This design was run with modified .lib files in place of the original ASAP7 PDK's. Gate delays, capacitances and power were changed (see the excerpt below), so these are not the results of the original ASAP7. The PDK's .lef, .gds and wire RC files are unchanged.

`src/rtl/seq_lock_pkg.sv`:
```
// Shared types for the two-button sequential lock: state encodings and
// a helper for sizing the shared cycle timer.
package seq_lock_pkg;

  typedef enum logic [1:0] {
    ST_IDLE     = 2'd0,
    ST_ENTRY    = 2'd1,
    ST_UNLOCKED = 2'd2,
    ST_LOCKOUT  = 2'd3
  } state_t;

  function automatic int max3(input int a, input int b, input int c);
    int m;
    m = (a > b) ? a : b;
    return (m > c) ? m : c;
  endfunction

endpackage

```
`src/rtl/btn_press.sv`:
```
// Turns the two debounced button levels into single-cycle press pulses.
// A press needs an all-released sample before it; 11 is never a press.
module btn_press (
  input  logic clk,
  input  logic rst,
  input  logic b0,
  input  logic b1,
  output logic p0,
  output logic p1
);

  logic [1:0] prev;

  always_ff @(posedge clk or negedge rst) begin
    if (!rst) prev <= 2'b00;
    else      prev <= {b1, b0};
  end

  assign p0 = (prev == 2'b00) && ({b1, b0} == 2'b01);
  assign p1 = (prev == 2'b00) && ({b1, b0} == 2'b10);

endmodule

```
`src/rtl/seq_lock.sv`:
```
// Parametrised two-button combination lock with fail counting, timed
// lockout, bounded unlock window and an inactivity timeout on partial entries.
//
//   state    | meaning
//   ---------+--------------------------------------------------------
//   IDLE     | waiting for the first digit of an entry
//   ENTRY    | collecting digits; timer guards against a stalled entry
//   UNLOCKED | unlock high until the timer expires or any press
//   LOCKOUT  | too many wrong entries; presses ignored until timer expires
module seq_lock
  import seq_lock_pkg::*;
#(
  parameter int                  CODE_LEN       = 5,
  parameter logic [CODE_LEN-1:0] CODE           = 5'b10010,
  parameter int                  MAX_FAILS      = 3,
  parameter int                  LOCKOUT_CYCLES = 16,
  parameter int                  UNLOCK_CYCLES  = 8,
  parameter int                  TIMEOUT_CYCLES = 32
) (
  input  logic                             clk,
  input  logic                             rst,
  input  logic                             b0,
  input  logic                             b1,
  output logic                             unlock,
  output logic                             locked_out,
  output logic [$clog2(MAX_FAILS+1)-1:0]   fail_cnt,
  output logic [$clog2(CODE_LEN+1)-1:0]    digit_cnt,
  output logic [1:0]                       debugstate
);

  localparam int TMAX = max3(LOCKOUT_CYCLES, UNLOCK_CYCLES, TIMEOUT_CYCLES);
  localparam int TW   = $clog2(TMAX + 1);
  localparam int FW   = $clog2(MAX_FAILS + 1);

  // The single timer counts down to zero; each state loads its length minus one
  // so the terminal-count edge is exactly N cycles after the load edge.
  localparam logic [TW-1:0] TMO_LOAD = TW'(TIMEOUT_CYCLES - 1);
  localparam logic [TW-1:0] UNL_LOAD = TW'(UNLOCK_CYCLES - 1);
  localparam logic [TW-1:0] LCK_LOAD = TW'(LOCKOUT_CYCLES - 1);

  state_t              state;
  logic [TW-1:0]       tmr;
  logic [CODE_LEN-1:0] shreg;
  logic [CODE_LEN-1:0] entry_next;
  logic                p0, p1, press;
  logic                digit_last, fails_last;

  btn_press u_btn (
    .clk (clk),
    .rst (rst),
    .b0  (b0),
    .b1  (b1),
    .p0  (p0),
    .p1  (p1)
  );

  assign press      = p0 | p1;
  assign entry_next = {shreg[CODE_LEN-2:0], p1};
  assign digit_last = (int'(digit_cnt) == CODE_LEN - 1);
  assign fails_last = (int'(fail_cnt) + 1 >= MAX_FAILS);
  assign debugstate = state;

  always_ff @(posedge clk or negedge rst) begin
    if (!rst) begin
      state      <= ST_IDLE;
      tmr        <= '0;
      shreg      <= '0;
      digit_cnt  <= '0;
      fail_cnt   <= '0;
      unlock     <= 1'b0;
      locked_out <= 1'b0;
    end else begin
      unlock     <= 1'b0;
      locked_out <= 1'b0;
      case (state)
        ST_IDLE: begin
          if (press) begin
            shreg     <= {{(CODE_LEN-1){1'b0}}, p1};
            digit_cnt <= 1;
            tmr       <= TMO_LOAD;
            state     <= ST_ENTRY;
          end
        end

        ST_ENTRY: begin
          // A press on the expiry edge wins over the timeout.
          if (press) begin
            shreg <= entry_next;
            tmr   <= TMO_LOAD;
            if (digit_last) begin
              digit_cnt <= '0;
              if (entry_next == CODE) begin
                state    <= ST_UNLOCKED;
                unlock   <= 1'b1;
                fail_cnt <= '0;
                tmr      <= UNL_LOAD;
              end else if (fails_last) begin
                state      <= ST_LOCKOUT;
                locked_out <= 1'b1;
                fail_cnt   <= FW'(MAX_FAILS);
                tmr        <= LCK_LOAD;
              end else begin
                state    <= ST_IDLE;
                fail_cnt <= fail_cnt + 1'b1;
              end
            end else begin
              digit_cnt <= digit_cnt + 1'b1;
            end
          end else if (tmr == '0) begin
            state     <= ST_IDLE;
            digit_cnt <= '0;
          end else begin
            tmr <= tmr - 1'b1;
          end
        end

        ST_UNLOCKED: begin
          if (press || tmr == '0) begin
            state <= ST_IDLE;
          end else begin
            unlock <= 1'b1;
            tmr    <= tmr - 1'b1;
          end
        end

        ST_LOCKOUT: begin
          if (tmr == '0) begin
            state    <= ST_IDLE;
            fail_cnt <= '0;
          end else begin
            locked_out <= 1'b1;
            tmr        <= tmr - 1'b1;
          end
        end

        default: state <= ST_IDLE;
      endcase
    end
  end

endmodule

```
`config.mk`:
```
export PLATFORM = asap7
export DESIGN_NAME = seq_lock
export DESIGN_NICKNAME = d
export VERILOG_FILES = /design/src/rtl/seq_lock_pkg.sv /design/src/rtl/btn_press.sv /design/src/rtl/seq_lock.sv
export SDC_FILE = /design/constraint.sdc
export NUM_CORES = 1
export LEC_CHECK = 0
export BC_NLDM_LIB_FILES = /design/modified/asap7sc7p5t_AO_RVT_FF_nldm_211120.lib /design/modified/asap7sc7p5t_INVBUF_RVT_FF_nldm_220122.lib /design/modified/asap7sc7p5t_OA_RVT_FF_nldm_211120.lib /design/modified/asap7sc7p5t_SIMPLE_RVT_FF_nldm_211120.lib /design/modified/asap7sc7p5t_SEQ_RVT_FF_nldm_220123.lib
export BUFFER_PORTS_ARGS = -buffer_cell BUFx2_ASAP7_75t_R
export CAP_MARGIN = 20
export CORE_ASPECT_RATIO = 1.2
export CORE_MARGIN = 1
export CORE_UTILIZATION = 52
export CORNER = BC
export DETAILED_ROUTE_END_ITERATION = 10
export PLACE_DENSITY = 0.85
export SKIP_LAST_GASP = 1
export SLEW_MARGIN = 20
export SYNTH_ARGS = -nofsm -noshare
export SYNTH_HDL_FRONTEND = slang
export SYNTH_SLANG_ARGS = --single-unit
```
`constraint.sdc`:
```
# times in ps, capacitances in fF
create_clock -name clk -period 271 [get_ports clk]
set_input_delay 40.65 -clock clk [delete_from_list [all_inputs] [get_ports clk]]
set_output_delay 40.65 -clock clk [all_outputs]
set_load 1 [all_outputs]
```
`asap7_excerpts/config.mk`:
```
# Some lines of asap7/config.mk
# The design's config.mk overrides what is set with ?=.
export DONT_USE_CELLS          = *x1p*_ASAP7* *xp*_ASAP7*
export DONT_USE_CELLS          += SDF* ICG*
export PLACE_DENSITY ?= 0.60
export MIN_ROUTING_LAYER       ?= M2
export MIN_CLK_ROUTING_LAYER   ?= M4
export MAX_ROUTING_LAYER       ?= M7
```
`asap7_excerpts/tech.lef`:
```
# Some lines of asap7/lef/asap7_tech_1x_201209.lef
LAYER M1
  TYPE ROUTING ;
  DIRECTION VERTICAL ;
  PITCH 0.036 ;
  WIDTH 0.018 ;
END M1
LAYER M2
  TYPE ROUTING ;
  DIRECTION HORIZONTAL ;
  WIDTH 0.018 ;
  PITCH 0.045 0.036 ;
END M2
LAYER M3
  TYPE ROUTING ;
  DIRECTION VERTICAL ;
  PITCH 0.036 ;
  WIDTH 0.018 ;
END M3
LAYER M4
  TYPE ROUTING ;
  DIRECTION HORIZONTAL ;
  PITCH 0.048 ;
  WIDTH 0.024 ;
END M4
LAYER M5
  TYPE ROUTING ;
  DIRECTION VERTICAL ;
  PITCH 0.048 ;
  WIDTH 0.024 ;
END M5
LAYER M6
  TYPE ROUTING ;
  DIRECTION HORIZONTAL ;
  PITCH 0.064 ;
  WIDTH 0.032 ;
END M6
LAYER M7
  TYPE ROUTING ;
  DIRECTION VERTICAL ;
  PITCH 0.064 ;
  WIDTH 0.032 ;
  TYPE ROUTING ;
  DIRECTION VERTICAL ;
END M7
# Some lines of asap7/lef/asap7sc7p5t_28_R_1x_220121a.lef
SITE asap7sc7p5t
  CLASS CORE ;
  SIZE 0.054 BY 0.270 ;
END asap7sc7p5t
```
`asap7_excerpts/setRC.tcl`:
```
# Some lines of asap7/setRC.tcl
# kohm/um and fF/um, for estimates until the routed wires are extracted.
set_layer_rc -layer M2 -resistance 4.62311E-02 -capacitance 1.84542E-01
set_layer_rc -layer M3 -resistance 3.63251E-02 -capacitance 1.53955E-01
set_layer_rc -layer M4 -resistance 2.03083E-02 -capacitance 1.89434E-01
set_layer_rc -layer M5 -resistance 1.93005E-02 -capacitance 1.71593E-01
set_layer_rc -layer M6 -resistance 1.18619E-02 -capacitance 1.76146E-01
set_layer_rc -layer M7 -resistance 1.25311E-02 -capacitance 1.47030E-01
set_wire_rc -signal -resistance 3.23151E-02 -capacitance 1.73323E-01
set_wire_rc -clock -resistance 5.13971E-02 -capacitance 1.44549E-01
```
`asap7_excerpts/modified/cells.lib`:
```
/* modified .lib (not the original values) */
/* An excerpt, not the whole library; the values are the modified ones that the flow read. Cells:
   for some kinds of gate, the type with the most instances after synthesis of run 1. Some cells of
   the worst setup path after synthesis of run 1 are included. Some of that path's arcs have their
   delay table, with only the index points near the path's slews and loads. Further tables are
   examples, with their first few index points only. Units and nominal conditions, the same in each
   file, are given once. Other cells, attributes and tables are omitted. */
/* /design/modified/asap7sc7p5t_AO_RVT_FF_nldm_211120.lib (modified) */
library (asap7sc7p5t_AO_RVT_FF_nldm_211120) {
  delay_model : table_lookup;
  capacitive_load_unit (1,ff);
  leakage_power_unit : "1pW";
  time_unit : "1ps";
  voltage_unit : "1V";
  nom_voltage : 0.77;
  lu_table_template (delay_template_7x7_x1) {
    variable_1 : input_net_transition;
    variable_2 : total_output_net_capacitance;
  }
  power_lut_template (power_template_7x7_x1) {
    variable_1 : input_transition_time;
    variable_2 : total_output_net_capacitance;
  }
  cell (AO22x1_ASAP7_75t_R) {
    area : 0.13122;
    leakage_power () {
      value : 43.1266;
    }
    pin (Y) {
      direction : output;
      function : "(A1 * A2) + (B1 * B2)";
      max_capacitance : 46.08;
      timing () {
        related_pin : "A1";
        timing_sense : positive_unate;
        timing_type : combinational;
        cell_rise (delay_template_7x7_x1) {
          index_1 ("5, 10");
          index_2 ("0.72, 1.44, 2.88");
          values ( \
            "19.8935, 23.0746, 28.5638", \
            "21.1262, 24.3031, 29.7922" \
          );
        }
      }
      internal_power () {
        related_pin : "B2";
        when : "(!A1 * !A2 * B1)";
        rise_power (power_template_7x7_x1) {
          index_1 ("5, 10");
          index_2 ("0.72, 1.44");
          values ( \
            "0.12437, 0.129456", \
            "0.12015, 0.124939" \
          );
        }
      }
    }
    pin (A1) {
      direction : input;
      capacitance : 0.319643;
    }
    pin (A2) {
      direction : input;
      capacitance : 0.347342;
    }
    pin (B1) {
      direction : input;
      capacitance : 0.338404;
    }
    pin (B2) {
      direction : input;
      capacitance : 0.358919;
    }
  }
}
/* /design/modified/asap7sc7p5t_INVBUF_RVT_FF_nldm_220122.lib (modified) */
library (asap7sc7p5t_INVBUF_RVT_FF_nldm_211120) {
  lu_table_template (delay_template_7x7_x1) {
    variable_1 : input_net_transition;
    variable_2 : total_output_net_capacitance;
  }
  power_lut_template (power_template_7x7_x1) {
    variable_1 : input_transition_time;
    variable_2 : total_output_net_capacitance;
  }
  cell (BUFx2_ASAP7_75t_R) {
    area : 0.0729;
    leakage_power () {
      value : 33.9217;
    }
    pin (Y) {
      direction : output;
      function : "A";
      max_capacitance : 92.16;
    }
    pin (A) {
      direction : input;
      capacitance : 0.536649;
    }
  }
  cell (BUFx6f_ASAP7_75t_R) {
    area : 0.1458;
    pin (Y) {
      direction : output;
      function : "A";
      max_capacitance : 184.32;
      timing () {
        related_pin : "A";
        timing_sense : positive_unate;
        timing_type : combinational;
        cell_rise (delay_template_7x7_x1) {
          index_1 ("10, 20, 40");
          index_2 ("5.76, 11.52");
          values ( \
            "19.2122, 23.0852", \
            "22.6101, 26.4999", \
            "27.2932, 31.2804" \
          );
        }
      }
    }
    pin (A) {
      direction : input;
      capacitance : 1.23984;
    }
  }
  cell (INVx1_ASAP7_75t_R) {
    area : 0.04374;
    leakage_power () {
      value : 18.5912;
    }
    pin (Y) {
      direction : output;
      function : "!A";
      max_capacitance : 46.08;
      timing () {
        related_pin : "A";
        timing_sense : negative_unate;
        timing_type : combinational;
        cell_rise (delay_template_7x7_x1) {
          index_1 ("5, 10, 20");
          index_2 ("0.72, 1.44, 2.88");
          values ( \
            "8.70022, 12.0084, 18.4862", \
            "11.1761, 14.8254, 21.2741", \
            "14.6799, 19.5273, 27.1656" \
          );
        }
      }
      internal_power () {
        related_pin : "A";
        rise_power (power_template_7x7_x1) {
          index_1 ("5, 10");
          index_2 ("0.72, 1.44, 2.88");
          values ( \
            "0.198265, 0.204194, 0.20906", \
            "0.190895, 0.194464, 0.198076" \
          );
        }
      }
    }
    pin (A) {
      direction : input;
      capacitance : 0.642693;
    }
  }
}
/* /design/modified/asap7sc7p5t_OA_RVT_FF_nldm_211120.lib (modified) */
library (asap7sc7p5t_OA_RVT_FF_nldm_211120) {
  lu_table_template (delay_template_7x7_x1) {
    variable_1 : input_net_transition;
    variable_2 : total_output_net_capacitance;
  }
  cell (OA21x2_ASAP7_75t_R) {
    area : 0.10206;
    leakage_power () {
      value : 73.4037;
    }
    pin (Y) {
      direction : output;
      function : "(A1 * B) + (A2 * B)";
      max_capacitance : 92.16;
      timing () {
        related_pin : "A1";
        timing_sense : positive_unate;
        timing_type : combinational;
        cell_rise (delay_template_7x7_x1) {
          index_1 ("5, 10, 20");
          index_2 ("1.44, 2.88");
          values ( \
            "30.7712, 35.7499", \
            "33.6465, 38.6264", \
            "39.1591, 44.0877" \
          );
        }
      }
    }
    pin (A1) {
      direction : input;
      capacitance : 0.556521;
    }
    pin (A2) {
      direction : input;
      capacitance : 0.583641;
    }
    pin (B) {
      direction : input;
      capacitance : 0.572689;
    }
  }
}
/* /design/modified/asap7sc7p5t_SIMPLE_RVT_FF_nldm_211120.lib (modified) */
library (asap7sc7p5t_SIMPLE_RVT_FF_nldm_250407) {
  lu_table_template (delay_template_7x7) {
    variable_1 : input_net_transition;
    variable_2 : total_output_net_capacitance;
  }
  cell (AND3x1_ASAP7_75t_R) {
    area : 0.08748;
    cell_leakage_power : 25.1481;
    leakage_power () {
      value : 25.1481;
    }
    pin (Y) {
      direction : output;
      function : "(A * B * C)";
      max_capacitance : 46.08;
    }
    pin (A) {
      direction : input;
      capacitance : 0.699055;
    }
    pin (B) {
      direction : input;
      capacitance : 0.655318;
    }
    pin (C) {
      direction : input;
      capacitance : 0.690596;
    }
  }
  cell (AND4x1_ASAP7_75t_R) {
    area : 0.10206;
    pin (Y) {
      direction : output;
      function : "(A * B * C * D)";
      max_capacitance : 46.08;
      timing () {
        related_pin : "D";
        timing_sense : positive_unate;
        timing_type : combinational;
        cell_fall (delay_template_7x7) {
          index_1 ("10, 20");
          index_2 ("0.72, 1.44");
          values ( \
            "17.3336, 19.8638", \
            "21.2098, 23.7614" \
          );
        }
      }
    }
    pin (A) {
      direction : input;
      capacitance : 0.703621;
    }
    pin (B) {
      direction : input;
      capacitance : 0.656829;
    }
    pin (C) {
      direction : input;
      capacitance : 0.654959;
    }
    pin (D) {
      direction : input;
      capacitance : 0.67416;
    }
  }
  cell (AND4x2_ASAP7_75t_R) {
    area : 0.11664;
    pin (Y) {
      direction : output;
      function : "(A * B * C * D)";
      max_capacitance : 92.16;
      timing () {
        related_pin : "A";
        timing_sense : positive_unate;
        timing_type : combinational;
        cell_rise (delay_template_7x7) {
          index_1 ("20, 40, 80, 160");
          index_2 ("2.88, 5.76, 11.52");
          values ( \
            "39.2702, 46.022, 57.4101", \
            "45.4831, 52.2876, 63.6989", \
            "54.119, 60.9236, 72.5402", \
            "66.6904, 73.5526, 85.0616" \
          );
        }
      }
    }
    pin (A) {
      direction : input;
      capacitance : 0.702827;
    }
    pin (B) {
      direction : input;
      capacitance : 0.656597;
    }
    pin (C) {
      direction : input;
      capacitance : 0.654163;
    }
    pin (D) {
      direction : input;
      capacitance : 0.673135;
    }
  }
  cell (NAND2x1_ASAP7_75t_R) {
    area : 0.08748;
    cell_leakage_power : 40.1625;
    leakage_power () {
      value : 40.1625;
    }
    pin (Y) {
      direction : output;
      function : "(!A) + (!B)";
      max_capacitance : 46.08;
      timing () {
        related_pin : "A";
        timing_sense : negative_unate;
        timing_type : combinational;
        cell_rise (delay_template_7x7) {
          index_1 ("5, 10, 20");
          index_2 ("0.72, 1.44, 2.88");
          values ( \
            "13.6487, 17.1727, 24.0228", \
            "16.5334, 20.0784, 26.9752", \
            "21.638, 25.856, 33.0246" \
          );
        }
      }
    }
    pin (A) {
      direction : input;
      capacitance : 1.11135;
    }
    pin (B) {
      direction : input;
      capacitance : 1.11297;
    }
  }
  cell (NOR2x1_ASAP7_75t_R) {
    area : 0.08748;
    cell_leakage_power : 31.6523;
    leakage_power () {
      value : 31.6523;
    }
    pin (Y) {
      direction : output;
      function : "(!A * !B)";
      max_capacitance : 46.08;
    }
    pin (A) {
      direction : input;
      capacitance : 1.19838;
    }
    pin (B) {
      direction : input;
      capacitance : 1.21461;
    }
  }
  cell (NOR3x2_ASAP7_75t_R) {
    area : 0.2916;
    pin (Y) {
      direction : output;
      function : "(!A * !B * !C)";
      max_capacitance : 92.16;
      timing () {
        related_pin : "B";
        timing_sense : negative_unate;
        timing_type : combinational;
        cell_fall (delay_template_7x7) {
          index_1 ("5, 10, 20, 40");
          index_2 ("1.44, 2.88");
          values ( \
            "15.955, 19.408", \
            "18.6546, 22.1593", \
            "23.4913, 27.5801", \
            "30.1248, 35.3245" \
          );
        }
      }
    }
    pin (A) {
      direction : input;
      capacitance : 3.19052;
    }
    pin (B) {
      direction : input;
      capacitance : 3.11898;
    }
    pin (C) {
      direction : input;
      capacitance : 2.89507;
    }
  }
  cell (OR2x6_ASAP7_75t_R) {
    area : 0.17496;
    pin (Y) {
      direction : output;
      function : "(A) + (B)";
      max_capacitance : 184.32;
      timing () {
        related_pin : "B";
        timing_sense : positive_unate;
        timing_type : combinational;
        cell_fall (delay_template_7x7) {
          index_1 ("10, 20, 40");
          index_2 ("2.88, 5.76");
          values ( \
            "35.8391, 39.5326", \
            "40.0931, 43.778", \
            "47.1044, 50.8952" \
          );
        }
      }
    }
    pin (A) {
      direction : input;
      capacitance : 1.23539;
    }
    pin (B) {
      direction : input;
      capacitance : 1.23011;
    }
  }
  cell (OR3x1_ASAP7_75t_R) {
    area : 0.08748;
    cell_leakage_power : 60.4296;
    leakage_power () {
      value : 60.4296;
    }
    pin (Y) {
      direction : output;
      function : "(A) + (B) + (C)";
      max_capacitance : 46.08;
    }
    pin (A) {
      direction : input;
      capacitance : 0.725601;
    }
    pin (B) {
      direction : input;
      capacitance : 0.680638;
    }
    pin (C) {
      direction : input;
      capacitance : 0.717357;
    }
  }
  cell (TIEHIx1_ASAP7_75t_R) {
    area : 0.04374;
    cell_leakage_power : 0.467017;
    leakage_power () {
      value : 0.467017;
    }
    pin (H) {
      direction : output;
      function : "1";
    }
  }
  cell (XNOR2x2_ASAP7_75t_R) {
    area : 0.16038;
    cell_leakage_power : 83.3571;
    leakage_power () {
      value : 83.3571;
    }
    pin (Y) {
      direction : output;
      function : "(A * B) + (!A * !B)";
      max_capacitance : 92.16;
      timing () {
        related_pin : "A";
        timing_sense : non_unate;
        timing_type : combinational;
        cell_rise (delay_template_7x7) {
          index_1 ("5, 10, 20");
          index_2 ("1.44, 2.88");
          values ( \
            "30.4809, 33.814", \
            "32.1793, 35.5203", \
            "35.152, 38.4887" \
          );
        }
      }
    }
    pin (A) {
      direction : input;
      capacitance : 0.85497;
    }
    pin (B) {
      direction : input;
      capacitance : 0.801329;
    }
  }
}
/* /design/modified/asap7sc7p5t_SEQ_RVT_FF_nldm_220123.lib (modified) */
library (asap7sc7p5t_SEQ_RVT_FF_nldm_220123) {
  lu_table_template (delay_template_7x7) {
    variable_1 : input_net_transition;
    variable_2 : total_output_net_capacitance;
  }
  power_lut_template (passive_power_template_7x1) {
    variable_1 : input_transition_time;
  }
  cell (DFFASRHQNx1_ASAP7_75t_R) {
    area : 0.37908;
    leakage_power () {
      value : 74.3617;
    }
    pin (QN) {
      direction : output;
      function : "IQN";
      max_capacitance : 46.08;
      timing () {
        related_pin : "CLK";
        timing_sense : non_unate;
        timing_type : rising_edge;
        cell_rise (delay_template_7x7) {
          index_1 ("5, 10, 20");
          index_2 ("2.88, 5.76");
          values ( \
            "57.4187, 69.4194", \
            "59.3134, 71.3117", \
            "62.671, 74.6729" \
          );
        }
      }
    }
    pin (CLK) {
      direction : input;
      capacitance : 0.467931;
      internal_power () {
        when : "(!D * !RESETN * !SETN * !QN)";
        rise_power (passive_power_template_7x1) {
          index_1 ("5, 10");
          values ( \
            "0.270945, 0.267025" \
          );
        }
      }
    }
    pin (D) {
      direction : input;
      capacitance : 0.579789;
    }
    pin (RESETN) {
      direction : input;
      capacitance : 0.746705;
    }
    pin (SETN) {
      direction : input;
      capacitance : 1.08295;
    }
    ff (IQN,IQNN) {
      clear : "!SETN";
      clocked_on : "CLK";
      next_state : "!D";
      preset : "!RESETN";
    }
  }
}
```
The following results are with the modified .lib, not the original.
; The excerpt's cells in the synthesized netlist of run 1
[synth_cells_by_type]
columns = cell, count, total_area_um2
row1 = DFFASRHQNx1, 21, 7.961
row2 = INVx1, 18, 0.787
row3 = AND3x1, 9, 0.787
row4 = NOR2x1, 9, 0.787
row5 = AO22x1, 7, 0.919
row6 = OA21x2, 5, 0.510
row7 = OR3x1, 5, 0.437
row8 = BUFx2, 4, 0.292
row9 = AND4x1, 3, 0.306
row10 = NAND2x1, 3, 0.262
row11 = NOR3x2, 1, 0.292
row12 = OR2x6, 1, 0.175
row13 = XNOR2x2, 1, 0.160
row14 = BUFx6f, 1, 0.146
row15 = AND4x2, 1, 0.117
row16 = TIEHIx1, 1, 0.044
row17 = other types (16), 31, 3.558
row18 = total, 121, 17.540

; Cell delays on the worst setup path before layout of run 1
; No wires, ideal clock.
[synth_path_start]
kind = flip-flop to flip-flop
launch_clk_at_ps = 0.0
[synth_path_arcs]
columns = cell, arc, edges, input_transition_ps, fanout, load_cap_fF, arc_delay_ps, t_out_ps
row1 = DFFASRHQNx1, CLK -> QN, rise -> rise, 0.0, 5, 4.10, 60.6, 60.6
row2 = AND4x2, A -> Y, rise -> rise, 42.7, 5, 3.51, 47.5, 108.2
row3 = AND3x1, C -> Y, rise -> rise, 24.1, 1, 1.24, 27.0, 135.2
row4 = BUFx6f, A -> Y, rise -> rise, 16.0, 7, 8.23, 22.9, 158.1
row5 = NOR3x2, B -> Y, rise -> fall, 15.7, 4, 2.81, 25.1, 183.1
row6 = OR2x6, B -> Y, fall -> fall, 32.2, 6, 5.02, 47.1, 230.3
row7 = AND4x1, D -> Y, fall -> fall, 19.1, 1, 0.68, 20.7, 251.0
row8 = OR3x2, B -> Y, fall -> fall, 8.4, 1, 0.58, 41.9, 292.9
[synth_path_end]
arrival_time_ps = 292.9
t_required_ps = 261.9
path_slack_ps = -30.9

The following results are with the modified .lib, not the original.
==> results of run 1 <==
worst max-delay path by stage:
stage / from / to / slack, ps / cells after the start
6_report: tmr[3] / tmr[2] / -5 / 7
5_1_grt: shreg[1] / debugstate[0] / -13 / 6
4_1_cts: tmr[2] / tmr[2] / -4 / 7
3_5_place_dp: b0 / tmr[5] / -15 / 7
3_3_place_gp: b0 / tmr[5] / -11 / 7
2_1_floorplan: tmr[0] / tmr[2] / -27 / 7
layer usage:
layer  wire length, um  up-vias  part of all wire [%]
M7                   0        -                     0
M6                   0        0                     0
M5                   7        0                   2.1
M4                  29        7                   8.8
M3                 186       87                    57
M2                 105      720                    32
M1                   -      509                     -
area by class of cell:
class	instances	area (um2)
Clock buffer	4	0.452
Fill cell	156	8.98
Inverter	19	0.904
Multi-Input combinational cell	74	8.38
Sequential cell	21	7.96
Tap cell	46	1.34
Tie cell	21	0.919
Timing Repair Buffer	40	3.59
sequential cells by signal, summed over array words and instances (netlist names):
signal	flops
shreg	4
debugstate	2
tmr	6
u_btn.prev	2
unlock	1
digit_cnt	3
locked_out	1
fail_cnt	2
metrics by stage:
stage	setup WS (ps)	setup TNS (ps)	hold slack, ps	power, W	std cells
6_report	-5.19	-9.84	7.73	0.000594	225
5_1_grt	-12.7	-60.5	5.25	0.000614	225
4_1_cts	-3.77	-7.93	6.71	0.000584	223
3_5_place_dp	-15.0	-77.2	46.5	0.000488	211
3_3_place_gp	-11.2	-47.1	46.3	0.000480	211
2_1_floorplan	-26.7	-113	19.7	0.000407	141
cell usage after synthesis (all sizes together), types with 3 or more instances:
cell	instances
DFFASRHQN	21
INV	19
AND3	10
NOR2	9
AO22	7
BUF	6
OR3	6
AO21	5
OA21	5
AND2	4
AND4	4
AOI21	3
NAND2	3
OAI21	3
repair_timing:
| action | 4_1_cts | 5_1_grt |
|---|---|---|
| setup endpoints to repair | 9 | 10 |
| endpoints found under the hold margin | 13 | 0 |
| cloned | 0 | 0 |
| pin swaps | 11 | 9 |
| hold buffers | 2 | 0 |
| resized for setup | 5 | 6 |
| setup buffers | 6 | 2 |
cell families after synthesis:
family	synth area share [%]
XOR/XNOR	1.83
buffers and inverters	7.98
flip-flops	45.4
AND/OR/NAND/NOR	23.4
AO/OA/AOI/OAI	21.1
other	0.249
power groups by stage:
stage               combinational, W  clock (W)  sequential [W]
finish                      0.000347  0.0000739        0.000173
CTS                         0.000338  0.0000736        0.000172
global placement            0.000308          0        0.000172
detailed placement          0.000314          0        0.000174
global route                0.000361  0.0000765        0.000176
floorplan                   0.000235          0        0.000172
==> results.cfg, run 1 <==
[outcome]
run_status = finished, violations left
violations = negative setup slack

[worst_hold_path]
hold_depth = 2
hold_end = u_btn.prev[0]
worstHoldStart = b0
min_path_type = primary input to flop

[cells_and_area]
layout_common_cells = DFFASRHQNx1 (21), TIEHIx1 (21), BUFx3 (21)
syn_to_final_growth_pct = 34.2
fin_util_pct = 72.4
fin_area_um2 = 23.5
layout.nets = 184
diodes = 0
drive_gt1_share_pct = 38.0

[yosys]
synth_seq_area_share_pct = 45.4
synth_warnings = 1
synth_area_um2 = 17.5
synth_area_leader_cell = DFFASRHQNx1
synth.avg_cell_area_um2 = 0.145
ys_ff_latch = 21
synthTopCellsByArea = DFFASRHQNx1 (45%), AO22x1 (5.2%), AND3x1 (4.5%)
ys_types = 32
syn_inst = 121
synth_flop_cell = DFFASRHQNx1
async_flop_share_pct = 100
netlist.area_leader.share_pct = 45.4

[critical_path]
crit_path_start_kind = flop
cp.required_ps = 316
cp_cell_sequence = AND4x2, BUFx6f, AND4x1, OR3x1, OR2x2, AOI21x1, OR3x2
crit_buf_inv = 1
regToRegSetupSlack_ps = -5
arrival_ps = 322
reg2reg_depth = 7
slowest_delay_ps = 60
reg2reg_to = tmr[2]
critPathSlowestCell = DFFASRHQNx1
reg2reg_from = tmr[3]
crit_type = flop to flop
cpLargestDelayFamily = simple AND/OR/NAND/NOR gates
worst_setup_path_end_kind = flop
path_max_fanout = 3

[clock_network]
clock-sinks = 21
clkTransAtPathRegs_ps = 34
clock-root-buffer = BUFx2
cts_buffers = 3
cts_tree = done
h-tree-depth = 1
clk_path_buf_depth = 2
clk_latency_ps = 46

[die]
die_x_um = 7.30
die_area_um2 = 61.0
ios = 13
die_h_um = 8.36
core_um2 = 32.5
row_count = 23
initial_core_util_pct = 53.9

[routing]
drtPass1Iterations = 2
drt_iter0_drc = 22
ant_nets = 0
vias_per_cell = 5.88
wirelength_um = 329
wl_per_cell_um = 1.46
post-route-drc-count = 0
num_vias = 1323

[timing]
finalCritPeriodShare_pct = 102
fmax_ghz = 3.62
tightest_slew_ps = 80.5
slew_violations = 0
setup_viol = 3
layout_min_cycle_time_ps = 276
hold_violations = 0
rsz0062_at_grt = yes
slew_headroom_pct = 74.8
finClkSkew_ps = 3.29
worst_slack_ps = -5.19

[placed_design]
io_buffers = 12
place_area_um2 = 21.8
gp_congestion = 0.511
dp_hpwl_um = 246

[pwr]
p_sw_share_pct = 37.0
p_sw_w = 0.000220
intPower_w = 0.000374
power.leakage_nw = 6.47
p_clk_share_pct = 12.4
ir_worst_vdd_mv = 11.6
p_per_area_nw_per_um2 = 25200
seqPwrFrac_pct = 29.1
pwr-share-comb_pct = 58.5

[global_routing]
grt_use_m4_pct = 1.77
grt_util_m3_pct = 16.3
grt.total_usage_pct = 7.08
grt-busiest-layer = M3
m2_usage_pct = 14.3
grt_pass1_vias = 1238
grt_max_degree = 22
grt_pass1_wl_um = 550
gr-total-overflow = 0

[run]
maxCapViolCount = 0
No activity file was read; power rests on OpenSTA's default activity.
==> inputs of run 2 (changes only) <==
TNS_END_PERCENT = 10   (was default)
The following results are with the modified .lib, not the original.
==> run 2 against run 1 <==
Against the previous run: the run still ends with negative setup slack unresolved; register-to-register slack got worse by 3 ps; first-iteration DRC count is 23% lower; sequential share of layout area increased by 1.4 points; design area down 4.0%; worst setup slack worse by 2.9 ps; sequential cell count did not move; cell count fell by 1.8%; non-clock buffer count is 4 lower; wire length decreased by 3.6%; die area is the same; clock power fell by 30%; global-route usage shrank 0.23 points; critical path type unchanged.
==> results.cfg, run 2 (synthesized netlist as in run 1, its figures left out) <==
[timing]
tightest_slew_ps = 80.6
finClkSkew_ps = 3.55
tns_ps = -35.4
setup_viol = 6
layout_min_cycle_time_ps = 279
rsz0062_at_grt = yes
hold_violations = 0
finalCritPeriodShare_pct = 103
fmax_ghz = 3.58
slew_violations = 0
slew_headroom_pct = 74.8
worst_slack_ps = -8.14

[global_routing]
grt_max_degree = 22
grt-busiest-layer = M3
m2_usage_pct = 14.9
grt_use_m4_pct = 1.34
grt.total_usage_pct = 6.85
grt_pass1_wl_um = 544
grt_util_m3_pct = 15.2
gr-total-overflow = 0
grt_pass1_vias = 1278

[cells_and_area]
fill_cells = 169
largest_register = tmr
largestRegisters = tmr: 6 flops, shreg: 4 flops, digit_cnt: 3 flops
layout_common_cells = DFFASRHQNx1 (21), TIEHIx1 (21), BUFx3 (20)
multi_input_area_um2 = 8.15
layout.nets = 180
fin_util_pct = 69.5
largest_reg_flops = 6
drive_gt1_share_pct = 34.3
diodes = 0
seq_area_um2 = 7.96
syn_to_final_growth_pct = 28.9

[critical_path]
worst_setup_path_end_kind = flop
critPathSlowestCell = OR3x1
arrival_ps = 311
crit_cells = 6
regToRegSetupSlack_ps = -8
reg2reg_to = tmr[5]
reg2reg_depth = 6
crit_path_start_kind = flop
crit_type = flop to flop
cp_cell_sequence = AND4x2, AND3x2, NOR3x2, OR3x1, BUFx3, AOI211x1
cpLargestDelayFamily = simple AND/OR/NAND/NOR gates
cp.required_ps = 303
reg2reg_from = tmr[1]
slowest_delay_ps = 60
worstSetupEndpoint = tmr[5]
path_max_fanout = 4
crit_buf_inv = 1
cp-startpoint = tmr[1]

[routing]
drtPass1Iterations = 3
post-route-drc-count = 0
num_vias = 1302
wirelength_um = 317
vias_per_cell = 5.89
wl_per_cell_um = 1.43
ant_nets = 0
drt_iter0_drc = 17

[clock_network]
clkTransAtPathRegs_ps = 32
clk_path_buf_depth = 2
clock-sinks = 21
cts_tree = done
clk_latency_ps = 45
h-tree-depth = 1
clock-root-buffer = BUFx2
cts_buffers = 3

[pwr]
p_per_area_nw_per_um2 = 24500
power.leakage_nw = 5.99
ir_worst_vdd_mv = 12.1

[die]
initial_core_util_pct = 53.9
die_area_um2 = 61.0
core_um2 = 32.5
row_count = 23
die_x_um = 7.30
die_h_um = 8.36
ios = 13

[run]
maxCapViolCount = 0

[placed_design]
dp_hpwl_um = 252
io_buffers = 12
gp_congestion = 0.512

[outcome]
violations = negative setup slack
run_status = finished, violations left

[worst_hold_path]
min_path_type = primary input to flop
[run 2: layout make-up]
cell class	count	share of cell area (%)
multi-input combinational	74	36.0
inverter	19	3.93
sequential	21	35.2
tap	46	5.93
timing repair buffer	36	13.5
clock buffer	4	1.29
tie	21	4.06
[run 2: power breakdown]
group / internal, W / leakage (nW) / switching (W)
Combinational: 0.000186 / 4.98 / 0.000143
Sequential: 0.000137 / 0.938 / 0.0000367
Clock: 0.0000193 / 0.0678 / 0.0000324
[run 2: routing by layer]
layer  wire length [um]  vias to the layer above
M1                    -                      501
M2                  114                      725
M3                  172                       66
M4                   21                       10
M5                    8                        0
M6                    0                        0
M7                    0                        -
[run 2: worst register-to-register path: cells and delay by family, from the launching register on]
family                 cells  stage delay [ps]
AND/OR/NAND/NOR            4              162
flip-flops                 1               60
buffers and inverters      1               29
AO/OA/AOI/OAI              1               15
[run 2: worst min path at each step]
stage,from,to,cells past startpoint
2_1_floorplan,rst,debugstate[0],0
3_3_place_gp,b0,u_btn.prev[0],1
3_5_place_dp,b0,u_btn.prev[0],1
4_1_cts,b1,u_btn.prev[1],2
5_1_grt,b1,u_btn.prev[1],2
6_report,b1,u_btn.prev[1],2
[run 2: repair_timing]
action / CTS / global route
endpoints found under the setup margin: 9 / 10
setup buffers: 2 / 0
pin swaps: 6 / 0
gates resized for setup: 2 / 0
endpoints found under the hold margin: 9 / 0
hold buffers: 2 / 0
[run 2: stage by stage]
step	cell area [um2]	std cells	worst slack, ps	power, W	hold WS, ps
after floorplan	18.4	141	-26.7	0.000407	19.7
after global routing	22.6	221	-20.2	0.000574	7.85
after CTS	22.6	221	-6.68	0.000554	9.08
final	22.6	221	-8.14	0.000554	9.86
after global placement	22.0	213	-12.9	0.000486	46.8
after detailed placement	22.0	213	-17.2	0.000493	47.7
